$ cat src/rtl/mix_columns_seq_if.sv
// Handshake bundle between ShiftRows, the MixColumns stage and AddRoundKey.
// The master side drives the input beat and consumes the result; the slave
// side is the MixColumns block itself.
interface mix_columns_seq_if;
    logic         in_valid;
    logic         in_ready;
    logic [127:0] data_in;
    logic         last_round;
    logic         out_valid;
    logic         out_ready;
    logic [127:0] data_out;
    logic         busy;

    modport master (
        output in_valid, data_in, last_round, out_ready,
        input  in_ready, out_valid, data_out, busy
    );

    modport slave (
        input  in_valid, data_in, last_round, out_ready,
        output in_ready, out_valid, data_out, busy
    );
endinterface

$ cat src/rtl/mix_columns_seq.sv
// Iterative AES MixColumns: one 32-bit column per clock through a single shared
// column unit, four columns per state. A last-round block skips the arithmetic
// and is presented unchanged on the cycle after it is accepted.
module mix_columns_seq (
    input  logic                 clk,
    input  logic                 rst_n,
    mix_columns_seq_if.slave     bus
);

    typedef enum logic [1:0] {
        IDLE = 2'd0,
        CALC = 2'd1,
        DONE = 2'd2
    } state_t;

    state_t       state, state_nxt;
    logic [1:0]   col_cnt;
    logic [127:0] st;
    logic [31:0]  col_in;
    logic [31:0]  col_out;
    logic         in_xfer;
    logic         out_xfer;

    // GF(2^8) multiply by 2 with reduction by the AES polynomial.
    function automatic logic [7:0] xtime(input logic [7:0] b);
        return {b[6:0], 1'b0} ^ (b[7] ? 8'h1B : 8'h00);
    endfunction

    // One MixColumns column; the top byte is row 0.
    function automatic logic [31:0] mix_col(input logic [31:0] c);
        logic [7:0] a0, a1, a2, a3;
        logic [7:0] r0, r1, r2, r3;
        a0 = c[31:24];
        a1 = c[23:16];
        a2 = c[15:8];
        a3 = c[7:0];
        r0 = xtime(a0) ^ (xtime(a1) ^ a1) ^ a2 ^ a3;
        r1 = a0 ^ xtime(a1) ^ (xtime(a2) ^ a2) ^ a3;
        r2 = a0 ^ a1 ^ xtime(a2) ^ (xtime(a3) ^ a3);
        r3 = (xtime(a0) ^ a0) ^ a1 ^ a2 ^ xtime(a3);
        return {r0, r1, r2, r3};
    endfunction

    // Handshake qualifiers. in_ready in DONE depends on out_ready so a new
    // block can be loaded on the same edge the finished one leaves.
    assign bus.in_ready  = (state == IDLE) || ((state == DONE) && bus.out_ready);
    assign in_xfer       = bus.in_valid && bus.in_ready;
    assign out_xfer      = (state == DONE) && bus.out_ready;

    // Status and result are straight decodes of registered state.
    assign bus.out_valid = (state == DONE);
    assign bus.busy      = (state != IDLE);
    assign bus.data_out  = st;

    // Select the column currently being transformed; column 0 is the top word.
    always_comb begin
        // NOTE: a default before the case keeps this purely combinational; a
        // path that leaves col_in unassigned would infer a latch.
        col_in = st[127:96];
        case (col_cnt)
            2'd0: col_in = st[127:96];
            2'd1: col_in = st[95:64];
            2'd2: col_in = st[63:32];
            2'd3: col_in = st[31:0];
            default: col_in = st[127:96];
        endcase
    end

    assign col_out = mix_col(col_in);

    // Next-state decode.
    always_comb begin
        state_nxt = state;
        case (state)
            IDLE: begin
                if (in_xfer) state_nxt = bus.last_round ? DONE : CALC;
            end
            CALC: begin
                if (col_cnt == 2'd3) state_nxt = DONE;
            end
            DONE: begin
                if (in_xfer)       state_nxt = bus.last_round ? DONE : CALC;
                else if (out_xfer) state_nxt = IDLE;
            end
            default: state_nxt = IDLE;
        endcase
    end

    // State register.
    always_ff @(posedge clk or negedge rst_n) begin
        // NOTE: sequential state uses non-blocking assignments so every
        // register samples pre-edge values regardless of process order.
        if (!rst_n) state <= IDLE;
        else        state <= state_nxt;
    end

    // Column counter: cleared on load, walks 0..3 during CALC.
    always_ff @(posedge clk or negedge rst_n) begin
        if (!rst_n) begin
            col_cnt <= 2'd0;
        end else if (in_xfer) begin
            col_cnt <= 2'd0;
        end else if (state == CALC) begin
            col_cnt <= col_cnt + 2'd1;
        end
    end

    // State register: load on accept, rewrite one column per CALC cycle,
    // otherwise hold so data_out is stable under backpressure.
    always_ff @(posedge clk or negedge rst_n) begin
        // NOTE: st is reset because it drives data_out directly and must read
        // zero after reset; an aborted block never leaks out.
        if (!rst_n) begin
            st <= 128'h0;
        end else if (in_xfer) begin
            st <= bus.data_in;
        end else if (state == CALC) begin
            case (col_cnt)
                2'd0: st[127:96] <= col_out;
                2'd1: st[95:64]  <= col_out;
                2'd2: st[63:32]  <= col_out;
                2'd3: st[31:0]   <= col_out;
                default: st <= st;
            endcase
        end
    end

endmodule

$ cat src/flat_wrapper.sv
// flat-port wrapper written by rule: the top's interface ports become plain ports
module mix_columns_seq_flat 
  (clk, rst_n, bus_in_valid, bus_data_in, bus_last_round, bus_out_ready, bus_in_ready, bus_out_valid, bus_data_out, bus_busy);
  mix_columns_seq_if bus_i ();
  input  logic clk;
  input  logic rst_n;
  input wire logic [$bits(bus_i.in_valid)-1:0] bus_in_valid;
  input wire logic [$bits(bus_i.data_in)-1:0] bus_data_in;
  input wire logic [$bits(bus_i.last_round)-1:0] bus_last_round;
  input wire logic [$bits(bus_i.out_ready)-1:0] bus_out_ready;
  output wire logic [$bits(bus_i.in_ready)-1:0] bus_in_ready;
  output wire logic [$bits(bus_i.out_valid)-1:0] bus_out_valid;
  output wire logic [$bits(bus_i.data_out)-1:0] bus_data_out;
  output wire logic [$bits(bus_i.busy)-1:0] bus_busy;
  assign bus_i.in_valid = bus_in_valid;
  assign bus_i.data_in = bus_data_in;
  assign bus_i.last_round = bus_last_round;
  assign bus_i.out_ready = bus_out_ready;
  assign bus_in_ready = bus_i.in_ready;
  assign bus_out_valid = bus_i.out_valid;
  assign bus_data_out = bus_i.data_out;
  assign bus_busy = bus_i.busy;
  mix_columns_seq u_core (.clk(clk), .rst_n(rst_n), .bus(bus_i));
endmodule
$ cat config.mk
export PLATFORM = asap7
export DESIGN_NAME = mix_columns_seq_flat
export DESIGN_NICKNAME = d
export VERILOG_FILES = /design/src/rtl/mix_columns_seq_if.sv /design/src/rtl/mix_columns_seq.sv /design/src/flat_wrapper.sv
export SDC_FILE = /design/constraint.sdc
export NUM_CORES = 1
export LEC_CHECK = 0
export BUFFER_PORTS_ARGS = -buffer_cell BUFx2_ASAP7_75t_R
export CORE_UTILIZATION = 45
export CORNER = TC
export DETAILED_ROUTE_END_ITERATION = 10
export GPL_TIMING_DRIVEN = 0
export PLACE_DENSITY = 0.75
export SYNTH_ARGS = -nofsm -noshare
export SYNTH_HDL_FRONTEND = slang
export SYNTH_SLANG_ARGS = --single-unit
$ cat constraint.sdc
# times in ps, capacitances in fF
create_clock -name clk -period 990 [get_ports clk]
set_input_delay 148.5 -clock clk [delete_from_list [all_inputs] [get_ports clk]]
set_output_delay 148.5 -clock clk [all_outputs]
set_load 1 [all_outputs]
==> results of run 1 <==
worst reg2reg max path, stage by stage, from the launching register on:
cell and delay (ps):
DFFASRHQNx1 93, INVx3 32, BUFx2 44, OA211x2 51
NOR2x1 26, XNOR2x2 55, XNOR2x1 33, XOR2x2 41
AO221x2 28
registers in the layout, indices dropped and copies added (netlist names):
signal,cells
u_core.bus.data_out,128
u_core.col_cnt,2
u_core.state,2
cell usage in the layout, fill, tap and decap left out, drive strengths merged, types with 3 or more instances in the layout:
cell type and count:
AND2 3, AO21 38, AO22 97, AO221 28
AOI21 68, BUF 349, DFFASRHQN 132, INV 210
NAND2 65, NOR2 66, OA21 7, OA211 60
OAI21 7, TIEHI 132, XNOR2 95, XOR2 42
path summary, 6_finish.rpt:
kind	slack, ps	cells past startpoint	end	from
min	69	2	u_core.state[0]$_DFFE_PN0P_	bus_last_round
max reg2reg	567	8	u_core.bus.data_out[79]$_DFFE_PN0P_	u_core.col_cnt[1]$_DFFE_PN0P_
max in group asynchronous	809	2	u_core.bus.data_out[12]$_DFFE_PN0P_	rst_n
min reg2reg	74	2	u_core.bus.data_out[19]$_DFFE_PN0P_	u_core.bus.data_out[19]$_DFFE_PN0P_
max	567	8	u_core.bus.data_out[79]$_DFFE_PN0P_	u_core.col_cnt[1]$_DFFE_PN0P_
min in group asynchronous	72	1	u_core.bus.data_out[38]$_DFFE_PN0P_	rst_n
metal layers:
metal	routed length (microns)	vias up
M1	-	3874
M2	1420	6384
M3	2130	1171
M4	662	204
M5	223	0
M6	0	0
M7	0	-
through the flow:
step           hold WS (ps)  utilization, %
2_1_floorplan          71.5               -
3_3_place_gp           73.0            55.1
3_5_place_dp           74.2            55.4
4_1_cts                67.9            57.0
5_1_grt                64.0            57.0
6_report               69.3            57.0
layout make-up:
type,instances,area share [%]
plain buffers,63,3.26
clock buffers,21,2.36
clock inverters,10,0.521
inverters,200,5.14
multi-input cells,584,42.1
flip-flops and latches,132,29.3
well taps,128,2.19
tie cells,132,3.38
repair buffers,265,11.8
kinds of logic after synthesis:
family                    Yosys count  synth area share, %
AOI/OAI and AO/OA                 306                 27.0
buffers and inverters             263                 10.5
xor gates and xnor gates          137                 16.4
other                               1               0.0321
and+or+nand+nor                   141                 9.32
DFF                               132                 36.7
==> results.cfg, run 1 <==
[status]
status = finished clean

[die]
std_cell_rows = 64
dieWidth_microns = 19.4
io_pins = 264
die_area_sq_um = 377
die_h_microns = 19.4
start_util_pct = 45.5
core-area_sq_um = 300

[synthesis]
avgSynthCellArea_sq_um = 0.139
ys_top_cells_by_count = INVx1, DFFASRHQNx1, AO22x1
yosysWarnings = 1
synth-seq-area-share_pct = 36.7
yosysUniqueCellTypes = 30
syn_area_sq_um = 136
async_flop_share_pct = 100
synth_most_common_cell = INVx1
synth.area.top_cells = DFFASRHQNx1, AO22x1, XNOR2x2, INVx1, AOI21x1
synth-main-ff-cell = DFFASRHQNx1
synthCells = 980
ys_seq_elements = 132
yosysTopAreaCell = DFFASRHQNx1
synth_top_area_share_pct = 36.7

[setup_path]
arrival_ps = 490
critPathKind = register to register
path_buf_inv = 2
cp_slowest_cell = DFFASRHQNx1
required_ps = 1057
endpoint_kind = register
crit_family = XOR/XNOR gates
startpoint_type = register
crit_chain = INVx3 > BUFx2 > OA211x2 > NOR2x1 > XNOR2x2 > XNOR2x1 > XOR2x2 > AO221x2
cp_max_fo = 10
max_stage_delay_ps = 93

[detailed_routing]
drt_iter0_markers = 329
drt_wl_total_microns = 4430
antenna_left = 0
num_vias = 11633
routed_via_density = 7.58
wl_per_cell_microns = 2.89
drc_errors = 0
drt_first_pass_iters = 4

[place]
postPlaceCellArea_sq_um = 166
portBuffers = 263
gp_congestion = 0.611
place_inst = 1504
post-place-ws_ps = 579
dp_hpwl_microns = 3430

[global_route]
grt_use_total_pct = 14.0
grtUsagem4_pct = 5.38
grt_max_degree = 55
use_m3_pct = 27.9
grt_pass1_vias = 10105
grt.busiest_layer = M2
grt_overflow_total = 0
grt_use_m2_pct = 30.5
grt_pass1_wl_microns = 6260

[clock_network]
cts_sinks = 132
cts_tree = built
cts_setup_buffers = 0
clock_path_buffers = 2
clk_latency_ps = 88
numCtsBuffers = 17
h-tree-depth = 4
cts-resized-gates = 0
cts_root_buffer = BUFx4
hold_buffers = 0
clk_pin_slew_worst_paths_ps = 17

[min_path]
hold_class = primary input to register

[finish]
num-fill-cells = 1654
diodes = 0
regArea_sq_um = 50.0
layout-drive-gt1-share_pct = 39.8
multi_input_area_sq_um = 71.9
final_cells = 1535
syn_to_final_growth_pct = 25.3
postLayoutCellArea_sq_um = 171
layout.nets = 1528

[timing]
timing.final.crit_share_pct = 42.7
fin_crit_ps = 423
timing.fmax_ghz = 2.37
tightest_slew_ps = 143
setup-tns-final_ps = 0
finalSetupViolCount = 0
rsz0062_at_grt = false
slew_headroom_pct = 55.4
slew_viol_final = 0
final_hold_viol_count = 0
worst_slack_ps = 567
clock_skew_ps = 6.56

[flow_run]
max-cap-violations = 0
Power of run 1 is left out: the tool's default activity adds up to more than one toggle a clock period on the data nets, which glitch-free logic cannot reach.
==> inputs of run 2 (changes only) <==
==> constraint.sdc (replaced) <==
# times in ps, capacitances in fF
create_clock -name clk -period 437 [get_ports clk]
set_input_delay 65.55 -clock clk [delete_from_list [all_inputs] [get_ports clk]]
set_output_delay 65.55 -clock clk [all_outputs]
set_load 1 [all_outputs]
==> results.cfg, run 2 (synthesis results as in run 1) <==
[finish]
syn_to_final_growth_pct = 25.7
final_cell_mix = BUFx2, INVx1, DFFASRHQNx1, TIEHIx1, AO22x1
layout.nets = 1537
layout-drive-gt1-share_pct = 40.2
diodes = 0
largest_register_ffs = 128
multi_input_area_sq_um = 71.9
num-fill-cells = 1655
final_common_cell = BUFx2
final_util_pct = 57.2
regArea_sq_um = 50.0

[global_route]
grt_use_total_pct = 14.0
grt_overflow_total = 0
grt_max_degree = 55
grt_pass1_wl_microns = 6260
grt_pass1_vias = 10115

[detailed_routing]
drt_wl_total_microns = 4440
num_vias = 11663
antenna_left = 0
m2_length_microns = 1420
drt_first_pass_iters = 4
drt_iter0_markers = 307
routed_via_density = 7.55
routed-wl-m4_microns = 674
wl_per_cell_microns = 2.88
dr_wl_m3_microns = 2140
drc_errors = 0

[setup_path]
startpoint_type = register
required_ps = 504
cp_max_fo = 10
arrival_ps = 494
critPathKind = register to register
endpoint_kind = register

[die]
core-area_sq_um = 300
start_util_pct = 45.5
die_h_microns = 19.4
std_cell_rows = 64
dieWidth_microns = 19.4
io_pins = 264
die_area_sq_um = 377

[clock_network]
cts-resized-gates = 0
clk_pin_slew_worst_paths_ps = 17
cts_root_buffer = BUFx4
cts_sinks = 132
h-tree-depth = 4
clk_latency_ps = 88
cts_tree = built
cts_setup_buffers = 0
hold_buffers = 2
numCtsBuffers = 17
clock_path_buffers = 2

[place]
portBuffers = 263
gp_congestion = 0.611
dp_hpwl_microns = 3430

[flow_run]
max-cap-violations = 0

[timing]
setup-tns-final_ps = 0
rsz0062_at_grt = false
slew_headroom_pct = 55.2
slew_viol_final = 0
timing.fmax_ghz = 2.34
tightest_slew_ps = 143
clock_skew_ps = 6.09
timing.final.crit_share_pct = 97.6
fin_crit_ps = 427
finalSetupViolCount = 0
final_hold_viol_count = 0

[status]
status = finished clean

[min_path]
hold_class = primary input to register
run 2: cell types whose count changed in the layout (fill, tap and decap cells not counted):
cell,before,now
BUFx2,311,320
run 2: critical path: stages (launching register included):
cell and delay [ps]:
DFFASRHQNx1 95, INVx3 32, BUFx2 44, OA211x2 49, NOR2x1 25, XNOR2x2 53
XNOR2x1 33, XOR2x2 40, AO221x2 28
run 2: layer usage:
| metal | GRT usage (%) | up-vias | part of all wire, % |
|---|---|---|---|
| M6 | 0 | 0 | 0.023 |
| M7 | 0 | - | 0 |
| M5 | 4.69 | 2 | 4.8 |
| M3 | 27.9 | 1204 | 48 |
| M4 | 5.36 | 207 | 15 |
| M2 | 30.5 | 6359 | 32 |
| M1 | - | 3891 | - |
run 2: path summary, 6_finish.rpt:
| check | start | end | slack (ps) | cells past startpoint |
|---|---|---|---|---|
| setup / recovery | u_core.col_cnt[1]$_DFFE_PN0P_ | u_core.bus.data_out[79]$_DFFE_PN0P_ | 10 | 8 |
| hold / removal | bus_data_in[91] | u_core.bus.data_out[91]$_DFFE_PN0P_ | 5 | 2 |
| setup reg to reg | u_core.col_cnt[1]$_DFFE_PN0P_ | u_core.bus.data_out[79]$_DFFE_PN0P_ | 10 | 8 |
| hold reg to reg | u_core.bus.data_out[19]$_DFFE_PN0P_ | u_core.bus.data_out[19]$_DFFE_PN0P_ | 74 | 2 |
| max in group asynchronous | rst_n | u_core.bus.data_out[75]$_DFFE_PN0P_ | 322 | 3 |
| min in group asynchronous | rst_n | u_core.bus.data_out[38]$_DFFE_PN0P_ | 5 | 2 |
run 2: cell type report:
cell class | instances | share of cell area [%]
tap | 128 | 2.18
clock inverter | 10 | 0.519
clock buffer | 21 | 2.35
buffer | 63 | 3.25
sequential | 132 | 29.2
tie | 132 | 3.37
timing repair buffer | 274 | 12.1
inverter | 200 | 5.12
multi-input combinational | 584 | 41.9
run 2: metrics by stage:
stage	hold WS [ps]	worst slack, ps	instances	instance area [sq um]
global route	0.302	9.42	1544	171
floorplan	44.4	88.5	1111	142
global placement	73.0	25.6	1502	165
detailed placement	74.2	26.1	1504	166
finish	4.64	10.3	1544	171
CTS	0.244	25.6	1537	171
Power of run 2 is left out for the same reason.
==> inputs of run 3 (changes only) <==
--- a/config.mk
+++ b/config.mk
@@ -5,12 +5,14 @@
 export SDC_FILE = /design/constraint.sdc
 export NUM_CORES = 1
 export LEC_CHECK = 0
+export ABC_AREA = 1
+export ABC_CLOCK_PERIOD_IN_PS = 437
 export BUFFER_PORTS_ARGS = -buffer_cell BUFx2_ASAP7_75t_R
 export CORE_UTILIZATION = 45
 export CORNER = TC
 export DETAILED_ROUTE_END_ITERATION = 10
 export GPL_TIMING_DRIVEN = 0
-export PLACE_DENSITY = 0.75
+export PLACE_DENSITY = 0.73
 export SYNTH_ARGS = -nofsm -noshare
 export SYNTH_HDL_FRONTEND = slang
 export SYNTH_SLANG_ARGS = --single-unit
==> results.cfg, run 3 <==
[status]
status = finished clean

[global_route]
grt_pass1_vias = 13468
grt_max_degree = 54
grt_use_total_pct = 14.2
grt_pass1_wl_microns = 7820
grt_overflow_total = 0

[synthesis]
yosysUniqueCellTypes = 35
avgSynthCellArea_sq_um = 0.131
synth-seq-area-share_pct = 29.0
synth_most_common_cell = NOR2x1
synthCells = 1317
yosysTopAreaCell = DFFASRHQNx1
async_flop_share_pct = 100
yosysWarnings = 1
synth-main-ff-cell = DFFASRHQNx1
synth.area.top_cells = DFFASRHQNx1, AOI21x1, NOR2x1, OAI21x1, XOR2x2
ys_seq_elements = 132
ys_top_cells_by_count = NOR2x1, AOI21x1, INVx1
synth_top_area_share_pct = 29.0
syn_area_sq_um = 173

[die]
die_h_microns = 21.6
die_area_sq_um = 466
std_cell_rows = 72
dieWidth_microns = 21.6
io_pins = 264
core-area_sq_um = 380
start_util_pct = 45.4

[detailed_routing]
antenna_left = 0
drt_wl_total_microns = 5440
drt_iter0_markers = 250
routed-wl-m4_microns = 657
m2_length_microns = 1790
wl_per_cell_microns = 2.69
routed_via_density = 7.22
drc_errors = 0
num_vias = 14600
dr_wl_m3_microns = 2790
drt_first_pass_iters = 4

[setup_path]
crit_chain = BUFx12f > NAND2x2 > BUFx6f > BUFx6f > OAI22x1 > NOR2x1 > NAND2x1 > AOI21x1 > INVx1 > AOI21x1 > OAI21x1 > OAI21x1
max_stage_delay_ps = 80
arrival_ps = 490
critPathKind = register to register
required_ps = 500
startpoint_type = register
crit_family = buffers and inverters
cp_max_fo = 10
endpoint_kind = register
path_buf_inv = 4
cp_slowest_cell = DFFASRHQNx1

[clock_network]
cts_tree = built
cts_sinks = 132
numCtsBuffers = 17
clk_pin_slew_worst_paths_ps = 16
clk_latency_ps = 88
cts_root_buffer = BUFx4
h-tree-depth = 4
clock_path_buffers = 2

[place]
dp_hpwl_microns = 4280
gp_congestion = 0.623
portBuffers = 263
place_inst = 1857
postPlaceCellArea_sq_um = 203

[finish]
largest_register_ffs = 128
final_common_cell = BUFx2
layout-drive-gt1-share_pct = 34.1
postLayoutCellArea_sq_um = 218
final_cell_mix = BUFx2, NOR2x1, AOI21x1
layout.nets = 1999
syn_to_final_growth_pct = 26.3
diodes = 0
num-fill-cells = 2006
final_cells = 2023

[timing]
tightest_slew_ps = 117
slew_viol_final = 0
rsz0062_at_grt = false
clock_skew_ps = 6.38
final_hold_viol_count = 0
timing.fmax_ghz = 2.34
timing.final.crit_share_pct = 97.8
finalSetupViolCount = 0
fin_crit_ps = 427
slew_headroom_pct = 63.4
fin_hold_ws_ps = 6.43
setup-tns-final_ps = 0

[flow_run]
max-cap-violations = 0

[min_path]
hold_class = primary input to asynchronous set/reset pin
==> run 3: cell types whose count changed in the layout (fill, tap and decap cells not counted), moves of 61 or more <==
cell	delta
OAI21x1	+84
XNOR2x2	-65
AOI22x1	+61
BUFx2	+115
NOR2x1	+179
AOI21x1	+135
AO22x1	-97
==> run 3: kinds of logic (layout without fill, tap and decap cells) <==
| family | after synthesis | in the layout | synth area share (%) |
|---|---|---|---|
| flip-flops | 132 | 132 | 29.0 |
| other | 1 | 132 | 0.0253 |
| buffers and inverters | 256 | 687 | 8.69 |
| AO/OA/AOI/OAI | 388 | 388 | 27.5 |
| XOR/XNOR | 86 | 86 | 8.05 |
| AND/OR/NAND/NOR | 454 | 454 | 26.8 |
==> run 3: path summary, 6_finish.rpt <==
kind,startpoint,to,slack [ps],depth (start not counted)
min,rst_n,u_core.bus.data_out[10]$_DFFE_PN0P_,6,2
max,u_core.col_cnt[1]$_DFFE_PN0P_,u_core.bus.data_out[77]$_DFFE_PN0P_,10,12
min reg2reg,u_core.bus.data_out[6]$_DFFE_PN0P_,u_core.bus.data_out[6]$_DFFE_PN0P_,74,3
max in group asynchronous,rst_n,u_core.bus.data_out[58]$_DFFE_PN0P_,307,3
max reg2reg,u_core.col_cnt[1]$_DFFE_PN0P_,u_core.bus.data_out[77]$_DFFE_PN0P_,10,12
min in group clk,bus_data_in[0],u_core.bus.data_out[0]$_DFFE_PN0P_,6,3
==> run 3: timing repair <==
action / 4_1_cts / 5_1_grt
gates resized for setup: 0 / 3
endpoints found under the hold margin: 150 / 14
hold buffers: 114 / 14
endpoints found under the setup margin: 0 / 46
setup buffers: 0 / 6
==> run 3: through the flow <==
step	utilization (%)	setup slack, ps
floorplan	-	64.4
detailed placement	53.3	6.83
finish	57.3	9.67
CTS	56.9	7.08
global route	57.3	4.06
global placement	53.1	11.3
==> run 3: layer usage <==
metal	GRT usage, %	vias up	share of wire [%]
M5	3.49	2	3.6
M4	3.55	218	12
M3	30.5	1180	51
M6	0	0	0.037
M1	-	5195	-
M2	31.2	8005	33
M7	0	-	0
==> run 3: area by class of cell <==
type | count | area (sq um) | share of cell area [%]
multi-input combinational | 928 | 108 | 49.4
sequential | 132 | 50.0 | 23.0
timing repair buffer | 399 | 29.9 | 13.7
inverter | 185 | 8.33 | 3.82
buffer | 71 | 6.71 | 3.08
tie | 132 | 5.77 | 2.65
clock buffer | 27 | 4.96 | 2.27
tap | 144 | 4.20 | 1.93
clock inverter | 5 | 0.394 | 0.181
Power of run 3 is left out for the same reason.
